### config.mk
export PLATFORM = ihp-sg13g2
export DESIGN_NAME = alu_uart_interface
export DESIGN_NICKNAME = d
export VERILOG_FILES = /design/src/rtl/alu_uart_interface.sv
export SDC_FILE = /design/constraint.sdc
export NUM_CORES = 1
export LEC_CHECK = 0
export ABC_AREA = 1
export BUFFER_PORTS_ARGS = -buffer_cell sg13g2_buf_4
export CORE_UTILIZATION = 33
export CTS_CLUSTER_DIAMETER = 200
export CTS_CLUSTER_SIZE = 7
export DETAILED_ROUTE_END_ITERATION = 16
export GPL_TIMING_DRIVEN = 0
export HOLD_SLACK_MARGIN = 0.12
export PLACE_DENSITY = 0.5
export SLEW_MARGIN = 15
export SYNTH_ARGS = -nofsm -noshare
export SYNTH_HDL_FRONTEND = slang
export SYNTH_SLANG_ARGS = --single-unit
### constraint.sdc
create_clock -name i_clk -period 2.4 [get_ports i_clk]
set_input_delay 0.24 -clock i_clk [delete_from_list [all_inputs] [get_ports i_clk]]
set_output_delay 0.24 -clock i_clk [all_outputs]
set_load 0.03 [all_outputs]
### src/rtl/alu_uart_interface.sv
// Byte-stream sequencer: loads A, B and opcode into the ALU, then returns ALU_Result as one UART byte.
// Optional opcode validation is enabled with the ALU_IF_OPCHECK_EN macro.
module alu_uart_interface #(
  parameter int NBITS       = 8,
  parameter int COD_OP      = 6,
  parameter int TIMEOUT_CYC = 1000000
) (
  input  logic              i_clk,
  input  logic              i_reset,
  input  logic [NBITS-1:0]  i_rx_data,
  input  logic              i_rx_valid,
  input  logic              i_tx_done,
  output logic [NBITS-1:0]  o_tx_data,
  output logic              o_tx_start,
  output logic [NBITS-1:0]  operando_A,
  output logic [NBITS-1:0]  operando_B,
  output logic [COD_OP-1:0] cod_operacion,
  input  logic [NBITS-1:0]  ALU_Result,
  output logic              o_busy,
  output logic              o_error
);

  localparam logic [2:0] GET_A   = 3'd0;
  localparam logic [2:0] GET_B   = 3'd1;
  localparam logic [2:0] GET_OP  = 3'd2;
  localparam logic [2:0] EXEC    = 3'd3;
  localparam logic [2:0] WAIT_TX = 3'd4;

  // A zero timeout still needs a 1-bit counter to keep the declarations legal.
  localparam int TW = (TIMEOUT_CYC > 0) ? $clog2(TIMEOUT_CYC + 1) : 1;
  localparam logic [TW-1:0] TO_VAL = TW'(TIMEOUT_CYC);

  logic [2:0]    r_state;
  logic [TW-1:0] r_cnt;
  logic [TW-1:0] w_cnt_next;
  logic          w_counting;
  logic          w_expire;

`ifdef ALU_IF_OPCHECK_EN
  function automatic logic op_supported(input logic [COD_OP-1:0] op);
    case (op)
      COD_OP'(6'h20), COD_OP'(6'h22), COD_OP'(6'h24), COD_OP'(6'h25),
      COD_OP'(6'h26), COD_OP'(6'h27), COD_OP'(6'h03), COD_OP'(6'h02): op_supported = 1'b1;
      default: op_supported = 1'b0;
    endcase
  endfunction
`else
  assign o_error = 1'b0;
`endif

  assign o_busy     = (r_state != GET_A);
  assign w_counting = (r_state == GET_B) || (r_state == GET_OP);
  assign w_cnt_next = (r_cnt == {TW{1'b1}}) ? r_cnt : r_cnt + TW'(1);
  // A byte arriving on the expiry cycle wins over the timeout.
  assign w_expire   = (TIMEOUT_CYC != 0) && w_counting && !i_rx_valid && (w_cnt_next == TO_VAL);

  always_ff @(posedge i_clk or posedge i_reset) begin
    if (i_reset) begin
      r_state       <= GET_A;
      r_cnt         <= '0;
      o_tx_data     <= '0;
      o_tx_start    <= 1'b0;
      operando_A    <= '0;
      operando_B    <= '0;
      cod_operacion <= '0;
`ifdef ALU_IF_OPCHECK_EN
      o_error       <= 1'b0;
`endif
    end else begin
      o_tx_start <= 1'b0;
      if (w_counting && !i_rx_valid && !w_expire) begin
        r_cnt <= w_cnt_next;
      end else begin
        r_cnt <= '0;
      end

      case (r_state)
        GET_A: begin
          if (i_rx_valid) begin
            operando_A <= i_rx_data;
            r_state    <= GET_B;
`ifdef ALU_IF_OPCHECK_EN
            o_error    <= 1'b0;
`endif
          end
        end
        GET_B: begin
          if (i_rx_valid) begin
            operando_B <= i_rx_data;
            r_state    <= GET_OP;
          end else if (w_expire) begin
            r_state <= GET_A;
          end
        end
        GET_OP: begin
          if (i_rx_valid) begin
`ifdef ALU_IF_OPCHECK_EN
            if (op_supported(i_rx_data[COD_OP-1:0])) begin
              cod_operacion <= i_rx_data[COD_OP-1:0];
              r_state       <= EXEC;
            end else begin
              o_error <= 1'b1;
              r_state <= GET_A;
            end
`else
            cod_operacion <= i_rx_data[COD_OP-1:0];
            r_state       <= EXEC;
`endif
          end else if (w_expire) begin
            r_state <= GET_A;
          end
        end
        EXEC: begin
          o_tx_data  <= ALU_Result;
          o_tx_start <= 1'b1;
          r_state    <= WAIT_TX;
        end
        WAIT_TX: begin
          if (i_tx_done) begin
            r_state <= GET_A;
          end
        end
        default: r_state <= GET_A;
      endcase
    end
  end

endmodule

==> qor.tcl, run 1 <==
set qor(insertion_delay_ps) 230
set qor(synthesis.instances) 256
set qor(n_antenna_cell) 0
set qor(period_share_pct) 94.1
set qor(final_nets) 368
set qor(initial_utilization_pct) 34.3
set qor(post-synth-top-count-cell) {sg13g2_dfrbpq_1}
set qor(route.detailed.wl_per_inst_um) 24.4
set qor(achievable-frequency_ghz) 0.443
set qor(synth_fp_nets) 276
set qor(pre_cts_ws_ps) -200
set qor(numPortBuffers) 51
set qor(metal3_length_mm) 3.84
set qor(cts-root-to-sink-buffers) 2
set qor(worst_path_dominant_cell_family) {simple AND/OR/NAND/NOR gates}
set qor(cts.root.buffer_cell) {sg13g2_buf_4}
set qor(worst_hold_path_type) {primary input to flop}
set qor(syn_avg_cell_area_um2) 17.7
set qor(tritoncts.num_buffers) 9
set qor(slew_viol_final) 0
set qor(gp_congestion) 0.496
set qor(finalHoldViolations) 0
set qor(netlist.top_cell.by_area) {sg13g2_dfrbpq_1}
set qor(firstDrtPassIters) 6
set qor(detail-route-antenna-nets) 0
set qor(yosysTopAreaCellShare_pct) 58.3
set qor(taps) 0
set qor(sequential_cell_area_um2) 2650
set qor(floorplan.die.height_um) 152
set qor(cts_num_sinks) 54
set qor(drt_first_iter_violations) 60
set qor(post_synth_instance_area_um2) 4540
set qor(power_per_cell_area_nw_per_um2) 531
set qor(core_region_area_um2) 13200
set qor(worst_slew_margin_rel_pct) 90.2
set qor(cellLeakagePower_nw) 497
set qor(critical_path.n_buffers_inverters) 6
set qor(critical_path.max_fanout) 8
set qor(pin_count) 53
set qor(ys_top_cells_by_count) {54 x sg13g2_dfrbpq_1, 45 x sg13g2_nand2_1, 26 x sg13g2_nor2_1}
set qor(crit_path_max_incr_delay_ps) 220
set qor(synth.yosys.warnings) 1
set qor(yosysSeqAreaShare_pct) 58.3
set qor(layout.core_utilization_pct) 42.9
set qor(postRouteWirelength_mm) 8.50
set qor(outcome) {finished clean}
set qor(whs_ps) 179
set qor(final.fill_count) 841
set qor(postSynth.topFlopCell) {sg13g2_dfrbpq_1}
set qor(routed_via_density) 5.63
set qor(metal4_length_um) 148
set qor(worst_ep_arrival_time_ps) 2380
set qor(ys_top_cells_by_area) {sg13g2_dfrbpq_1 58%, sg13g2_nand2_1 7.2%, sg13g2_nor2_1 4.2%}
set qor(highest-signal-layer) {Metal4}
set qor(ir_drop_v) 0.00928
set qor(timing.critical_path.from_type) {flop}
set qor(timing.clock.skew_ps) 4.00
set qor(signed_area_change_from_the_synthesized_netlist_to_the_final_layout_pct) 25.0
set qor(cp_data_required_time_ps) 2520
set qor(tritoncts) {built}
set qor(antenna_found_initial) 0
set qor(number_of_max_cap_violations) 0
set qor(critPathSlowestCell) {sg13g2_dfrbpq_2}
set qor(vias_in_the_first_global_route) 2190
set qor(dp.final_hpwl_mm) 6.53
set qor(yosys_register_bits) 54
set qor(wire_length_of_the_first_global_routing_pass_mm) 13.9
set qor(drive_gt1_share_pct) 25.3
set qor(overflow_after_grt) 0
set qor(clk_pin_slew_ps) 50
set qor(multiInputGateArea_um2) 1600
set qor(fanout_violations) 0
set qor(worst-setup-path-type) {flop to flop}
set qor(htreeDepth) 3
set qor(setup_viol) 0
set qor(rows) 30
set qor(totalPowerFinal_mw) 3.01
set qor(worst_pin_slew_ps) 245
set qor(dieArea_um2) 23200
set qor(die-width_um) 152
set qor(fin_crit_ps) 2260
set qor(globalRouteTotalUtil_pct) 5.28
set qor(crit_path_cell_trace) {nand2_2 -> nor3_2 -> nand4_1 -> buf_2 -> nor3_2 -> nand3_1 -> nor3_2 -> nand3_1 -> nor3_2 -> nand3_1 -> buf_4 -> buf_4 -> nand2_2 -> nand3_1 -> buf_1 -> nand2_2 -> buf_4 -> buf_2 -> nor2_1}
set qor(final.setup.worst_slack_ps) 141
set qor(yosysUniqueCellTypes) 25
set qor(critical_path.endpoint_type) {flop}
set qor(drt_drc_violations_left) 0
set qor(via_count) 1958
set qor(detail_route.wirelength.metal2_mm) 4.51
set qor(pin_count_of_the_biggest_net_entering_global_routing) 9
state kept, by name, indices dropped and copies added (netlist names):
signal	count
cod_operacion	6
r_cnt	20
o_tx_start	1
operando_B	8
r_state	3
operando_A	8
o_tx_data	8
per-layer routing:
layer   global-route usage (%)  vias up
Metal5                       0        -
Metal1                       -     1066
Metal3                    8.47       22
Metal4                   0.156        0
Metal2                    13.0      870
worst paths after layout:
check / startpoint / end / slack [ps] / depth (start not counted)
max: r_cnt[0] / r_cnt[18] / 140 / 19
min: i_rx_data[6] / operando_B[6] / 180 / 3
max reg2reg: r_cnt[0] / r_cnt[18] / 140 / 19
min reg2reg: operando_B[3] / operando_B[3] / 300 / 2
max in group asynchronous: i_reset / operando_A[2] / 1460 / 5
min in group asynchronous: i_reset / r_cnt[19] / 380 / 3
layout make-up:
type | instances | area share, %
multi-input combinational | 165 | 28.2
tie | 1 | 0.128
buffer | 12 | 2.75
sequential | 54 | 46.7
inverter | 24 | 2.34
timing repair buffer | 81 | 17.4
clock inverter | 2 | 0.192
clock buffer | 9 | 2.30
cell usage in the layout (no fill, tap or decap), drive strengths merged, types with 5 or more instances in the layout:
| cell | instances |
|---|---|
| inv | 26 |
| mux2 | 10 |
| nor2 | 26 |
| nor3 | 10 |
| nand2 | 48 |
| nand3 | 12 |
| o21ai | 14 |
| buf | 102 |
| nand4 | 12 |
| xnor2 | 5 |
| dfrbpq | 54 |
| a21oi | 15 |
kinds of logic after synthesis:
logic type                Yosys count  synth area share [%]
xor gates and xnor gates            8                  2.56
other                               1                 0.160
muxes                              10                  4.00
and+or+nand+nor                   117                  22.6
buffers and inverters              36                  6.36
DFF                                54                  58.3
AOI/OAI and AO/OA                  30                  6.04
timing repair:
item	4_1_cts	5_1_grt
endpoints found under the setup margin	26	30
pin swaps	4	8
hold buffers	0	0
setup buffers	5	8
resized for setup	2	9
power breakdown:
group | internal (mW) | switching (mW)
combinational | 0.453 | 0.531
clock | 0.141 | 0.191
sequential | 1.60 | 0.0991
worst min-delay path, delay by kind of cell:
family	cells	cell delay, ps
buffers and inverters	1	60
and+or+nand+nor	2	80
per-stage QoR:
stage                     setup TNS, ps  std cells  area [µm²]
final                                 0        348        5670
after CTS                             0        340        5580
after detailed placement          -4110        324        5400
after global routing               -392        348        5670
after global placement                0        307        5280
after floorplan                       0        256        4540
No activity file was read; power rests on OpenSTA's default activity.
==> run 2, diff against run 1 <==
--- a/config.mk
+++ b/config.mk
@@ -13,7 +13,7 @@
 export DETAILED_ROUTE_END_ITERATION = 16
 export GPL_TIMING_DRIVEN = 0
 export HOLD_SLACK_MARGIN = 0.12
-export PLACE_DENSITY = 0.5
+export PLACE_DENSITY = 0.52
 export SLEW_MARGIN = 15
 export SYNTH_ARGS = -nofsm -noshare
 export SYNTH_HDL_FRONTEND = slang
==> constraint.sdc (replaced) <==
create_clock -name i_clk -period 1.85 [get_ports i_clk]
set_input_delay 0.185 -clock i_clk [delete_from_list [all_inputs] [get_ports i_clk]]
set_output_delay 0.185 -clock i_clk [all_outputs]
set_load 0.03 [all_outputs]
==> qor.tcl, run 2 (synthesis results as in run 1) <==
set qor(outcome) {complete, but fails checks} ;# was finished clean
set qor(violations) {setup timing}
set qor(worst_pin_slew_ps) 248 ;# was 245 ps
set qor(achievable-frequency_ghz) 0.467 ;# was 0.443 GHz
set qor(worst_reg2reg_path_depth) 20 ;# was 19
set qor(rsz0062_at_grt) {true}
set qor(slew_viol_final) 0 ;# unchanged
set qor(fin_crit_ps) 2140 ;# was 2260 ps
set qor(cts-root-to-sink-buffers) 2 ;# unchanged
set qor(dp.final_hpwl_mm) 6.40 ;# was 6.53 mm
set qor(final.setup.worst_slack_ps) -290 ;# was 141 ps
set qor(worst_slew_margin_rel_pct) 90.1 ;# was 90.2%
set qor(reg2reg_setup_slack_ps) -290 ;# was 140 ps
set qor(ir_drop_v) 0.00606 ;# was 0.00928 V
set qor(rr_startpoint) {r_cnt[0]} ;# unchanged
set qor(r2r-end) {r_cnt[12]} ;# was r_cnt[18]
set qor(cp_data_required_time_ps) 1960 ;# was 2520 ps
set qor(worst_ep_arrival_time_ps) 2260 ;# was 2380 ps
set qor(largest_register_ff_count) 20 ;# unchanged
set qor(vias_in_the_first_global_route) 2422 ;# was 2190
set qor(power_per_cell_area_nw_per_um2) 629 ;# was 531 nW/µm²
set qor(rows) 30 ;# unchanged
set qor(fanout_violations) 0 ;# unchanged
set qor(cts_num_sinks) 54 ;# unchanged
set qor(detailed_place.area_um2) 5410 ;# was 5400 µm²
set qor(cts.root.buffer_cell) {sg13g2_buf_4} ;# unchanged
set qor(number_of_max_cap_violations) 0 ;# unchanged
set qor(firstDrtPassIters) 4 ;# was 6
set qor(pin_count) 53 ;# unchanged
set qor(core_region_area_um2) 13200 ;# unchanged
set qor(fin_tns_setup_ps) -8270 ;# was 0 ps
set qor(period_share_pct) 116 ;# was 94.1%
set qor(gp_congestion) 0.495 ;# was 0.496
set qor(wire_length_of_the_first_global_routing_pass_mm) 15.3 ;# was 13.9 mm
set qor(signed_area_change_from_the_synthesized_netlist_to_the_final_layout_pct) 45.5 ;# was 25.0%
set qor(postRouteWirelength_mm) 9.57 ;# was 8.50 mm
set qor(dieArea_um2) 23200 ;# unchanged
set qor(worst_hold_path_type) {primary input to flop} ;# unchanged
set qor(antenna_found_initial) 0 ;# unchanged
set qor(final.fill_count) 749 ;# was 841
set qor(layout_commonest_cell) {sg13g2_buf_1} ;# was sg13g2_buf_4
set qor(most-common-layout-cells) {69 x sg13g2_buf_1, 63 x sg13g2_buf_4, 52 x sg13g2_dfrbpq_1} ;# was 68 x sg13g2_buf_4, 52 x sg13g2_dfrbpq_1, 45 x sg13g2_nand2_1
set qor(placed_cells_incl_taps) 325 ;# was 324
set qor(post-route-cell-area_um2) 6600 ;# was 5670 µm²
set qor(critical_path.max_fanout) 8 ;# unchanged
set qor(cellLeakagePower_nw) 463 ;# was 497 nW
set qor(finalHoldViolations) 0 ;# unchanged
set qor(post_layout_nonfiller_instances) 411 ;# was 348
set qor(pin_count_of_the_biggest_net_entering_global_routing) 9 ;# unchanged
set qor(timing.critical_path.from_type) {flop} ;# unchanged
set qor(timing.clock.skew_ps) 5.88 ;# was 4.00 ps
set qor(tritoncts) {built} ;# unchanged
set qor(max_flop_register) {r_cnt} ;# unchanged
set qor(detail-route-antenna-nets) 0 ;# unchanged
set qor(critical_path.endpoint_type) {flop} ;# unchanged
set qor(insertion_delay_ps) 240 ;# was 230 ps
set qor(timing.hold.worst_path_depth) 3 ;# unchanged
set qor(drive_gt1_share_pct) 31.6 ;# was 25.3%
set qor(layout.core_utilization_pct) 49.9 ;# was 42.9%
set qor(route.detailed.wl_per_inst_um) 23.3 ;# was 24.4 µm
set qor(routed_via_density) 5.39 ;# was 5.63
set qor(numPortBuffers) 51 ;# unchanged
set qor(overflow_after_grt) 0 ;# unchanged
set qor(final_nets) 431 ;# was 368
set qor(clk_pin_slew_ps) 50 ;# about the same
set qor(floorplan.die.height_um) 152 ;# unchanged
set qor(drt_drc_violations_left) 0 ;# unchanged
set qor(taps) 0 ;# unchanged
set qor(globalRouteTotalUtil_pct) 5.82 ;# was 5.28%
set qor(die-width_um) 152 ;# unchanged
set qor(worst-setup-path-type) {flop to flop} ;# unchanged
set qor(drt_first_iter_violations) 96 ;# was 60
set qor(via_count) 2217 ;# was 1958
set qor(setup_viol) 30 ;# was 0
set qor(initial_utilization_pct) 34.3 ;# unchanged
set qor(hold_path_end) {r_state[1]} ;# was operando_B[6]
set qor(htreeDepth) 3 ;# unchanged
set qor(holdCritStartpoint) {i_rx_valid} ;# was i_rx_data[6]
set qor(n_antenna_cell) 0 ;# unchanged
set qor(totalPowerFinal_mw) 4.15 ;# was 3.01 mW
set qor(tritoncts.num_buffers) 9 ;# unchanged
run 2: changes by cell type in the layout (fill, tap and decap cells not counted), moves of 3 or more:
cell                  change
sg13g2_a21oi_1            -9
sg13g2_a21oi_2            +9
sg13g2_nor2_1            -11
sg13g2_nand2_1           -12
sg13g2_nand2_2           +12
sg13g2_buf_1             +41
sg13g2_buf_8              +6
sg13g2_buf_4              -5
sg13g2_nor2_2            +11
sg13g2_buf_16             +3
sg13g2_dlygate4sd3_1     +16
run 2: stage by stage:
| stage | worst slack, ps | hold slack (ps) |
|---|---|---|
| after floorplan | -41.6 | 275 |
| after global placement | -563 | 279 |
| after detailed placement | -732 | 280 |
| after CTS | -269 | 120 |
| after global routing | -438 | 186 |
| final | -290 | 189 |
run 2: timing repair:
| action | in CTS | in global routing |
|---|---|---|
| hold buffers | 11 | 5 |
| pin swaps | 19 | 18 |
| resized for setup | 37 | 23 |
| endpoints found under the setup margin | 30 | 30 |
| setup buffers | 59 | 5 |
| hold endpoints to repair | 11 | 5 |
run 2: how the worst max path moves through the flow:
stage                   from       endpoint  slack (ps)
detailed placement  r_cnt[0]  operando_B[2]        -730
global placement    r_cnt[0]  operando_B[0]        -560
global route        r_cnt[0]  operando_B[2]        -440
finish              r_cnt[0]      r_cnt[12]        -290
CTS                 r_cnt[1]       r_cnt[6]        -270
floorplan           r_cnt[0]  operando_B[0]         -40
run 2: final cells by class:
| cell class | count | area [µm²] | area share, % |
|---|---|---|---|
| clock buffers | 9 | 131 | 1.98 |
| plain buffers | 12 | 183 | 2.78 |
| inverters | 24 | 140 | 2.12 |
| repair buffers | 144 | 1740 | 26.4 |
| multi-input cells | 165 | 1740 | 26.4 |
| clock inverters | 2 | 10.9 | 0.165 |
| tie cells | 1 | 7.26 | 0.110 |
| flip-flops and latches | 54 | 2650 | 40.1 |
run 2: report_power, final:
group,internal [mW],switching (mW)
Combinational,0.743,0.761
Sequential,2.07,0.138
Clock,0.183,0.253
run 2: per-layer routing:
metal   track usage (%)  wire, µm  up-vias
Metal4            0.528       378        0
Metal3             8.64      3960       62
Metal5                0         0        -
Metal1                -         -     1193
Metal2             14.9      5230      962
run 2: critical path: stages, from the launching register on:
cell	delay, ps
sg13g2_dfrbpq_2	200
sg13g2_nand2_2	60
sg13g2_nor3_2	100
sg13g2_nand4_1	120
sg13g2_buf_2	120
sg13g2_nor3_2	100
sg13g2_buf_2	110
sg13g2_nand4_1	160
sg13g2_nor3_2	130
sg13g2_buf_2	120
sg13g2_nand3_1	110
sg13g2_buf_1	100
sg13g2_nand2_1	40
sg13g2_nand2_2	50
sg13g2_nand2_2	50
sg13g2_nand3_1	100
sg13g2_buf_4	110
sg13g2_nand2_2	50
sg13g2_buf_8	90
sg13g2_buf_16	70
sg13g2_a21oi_2	30
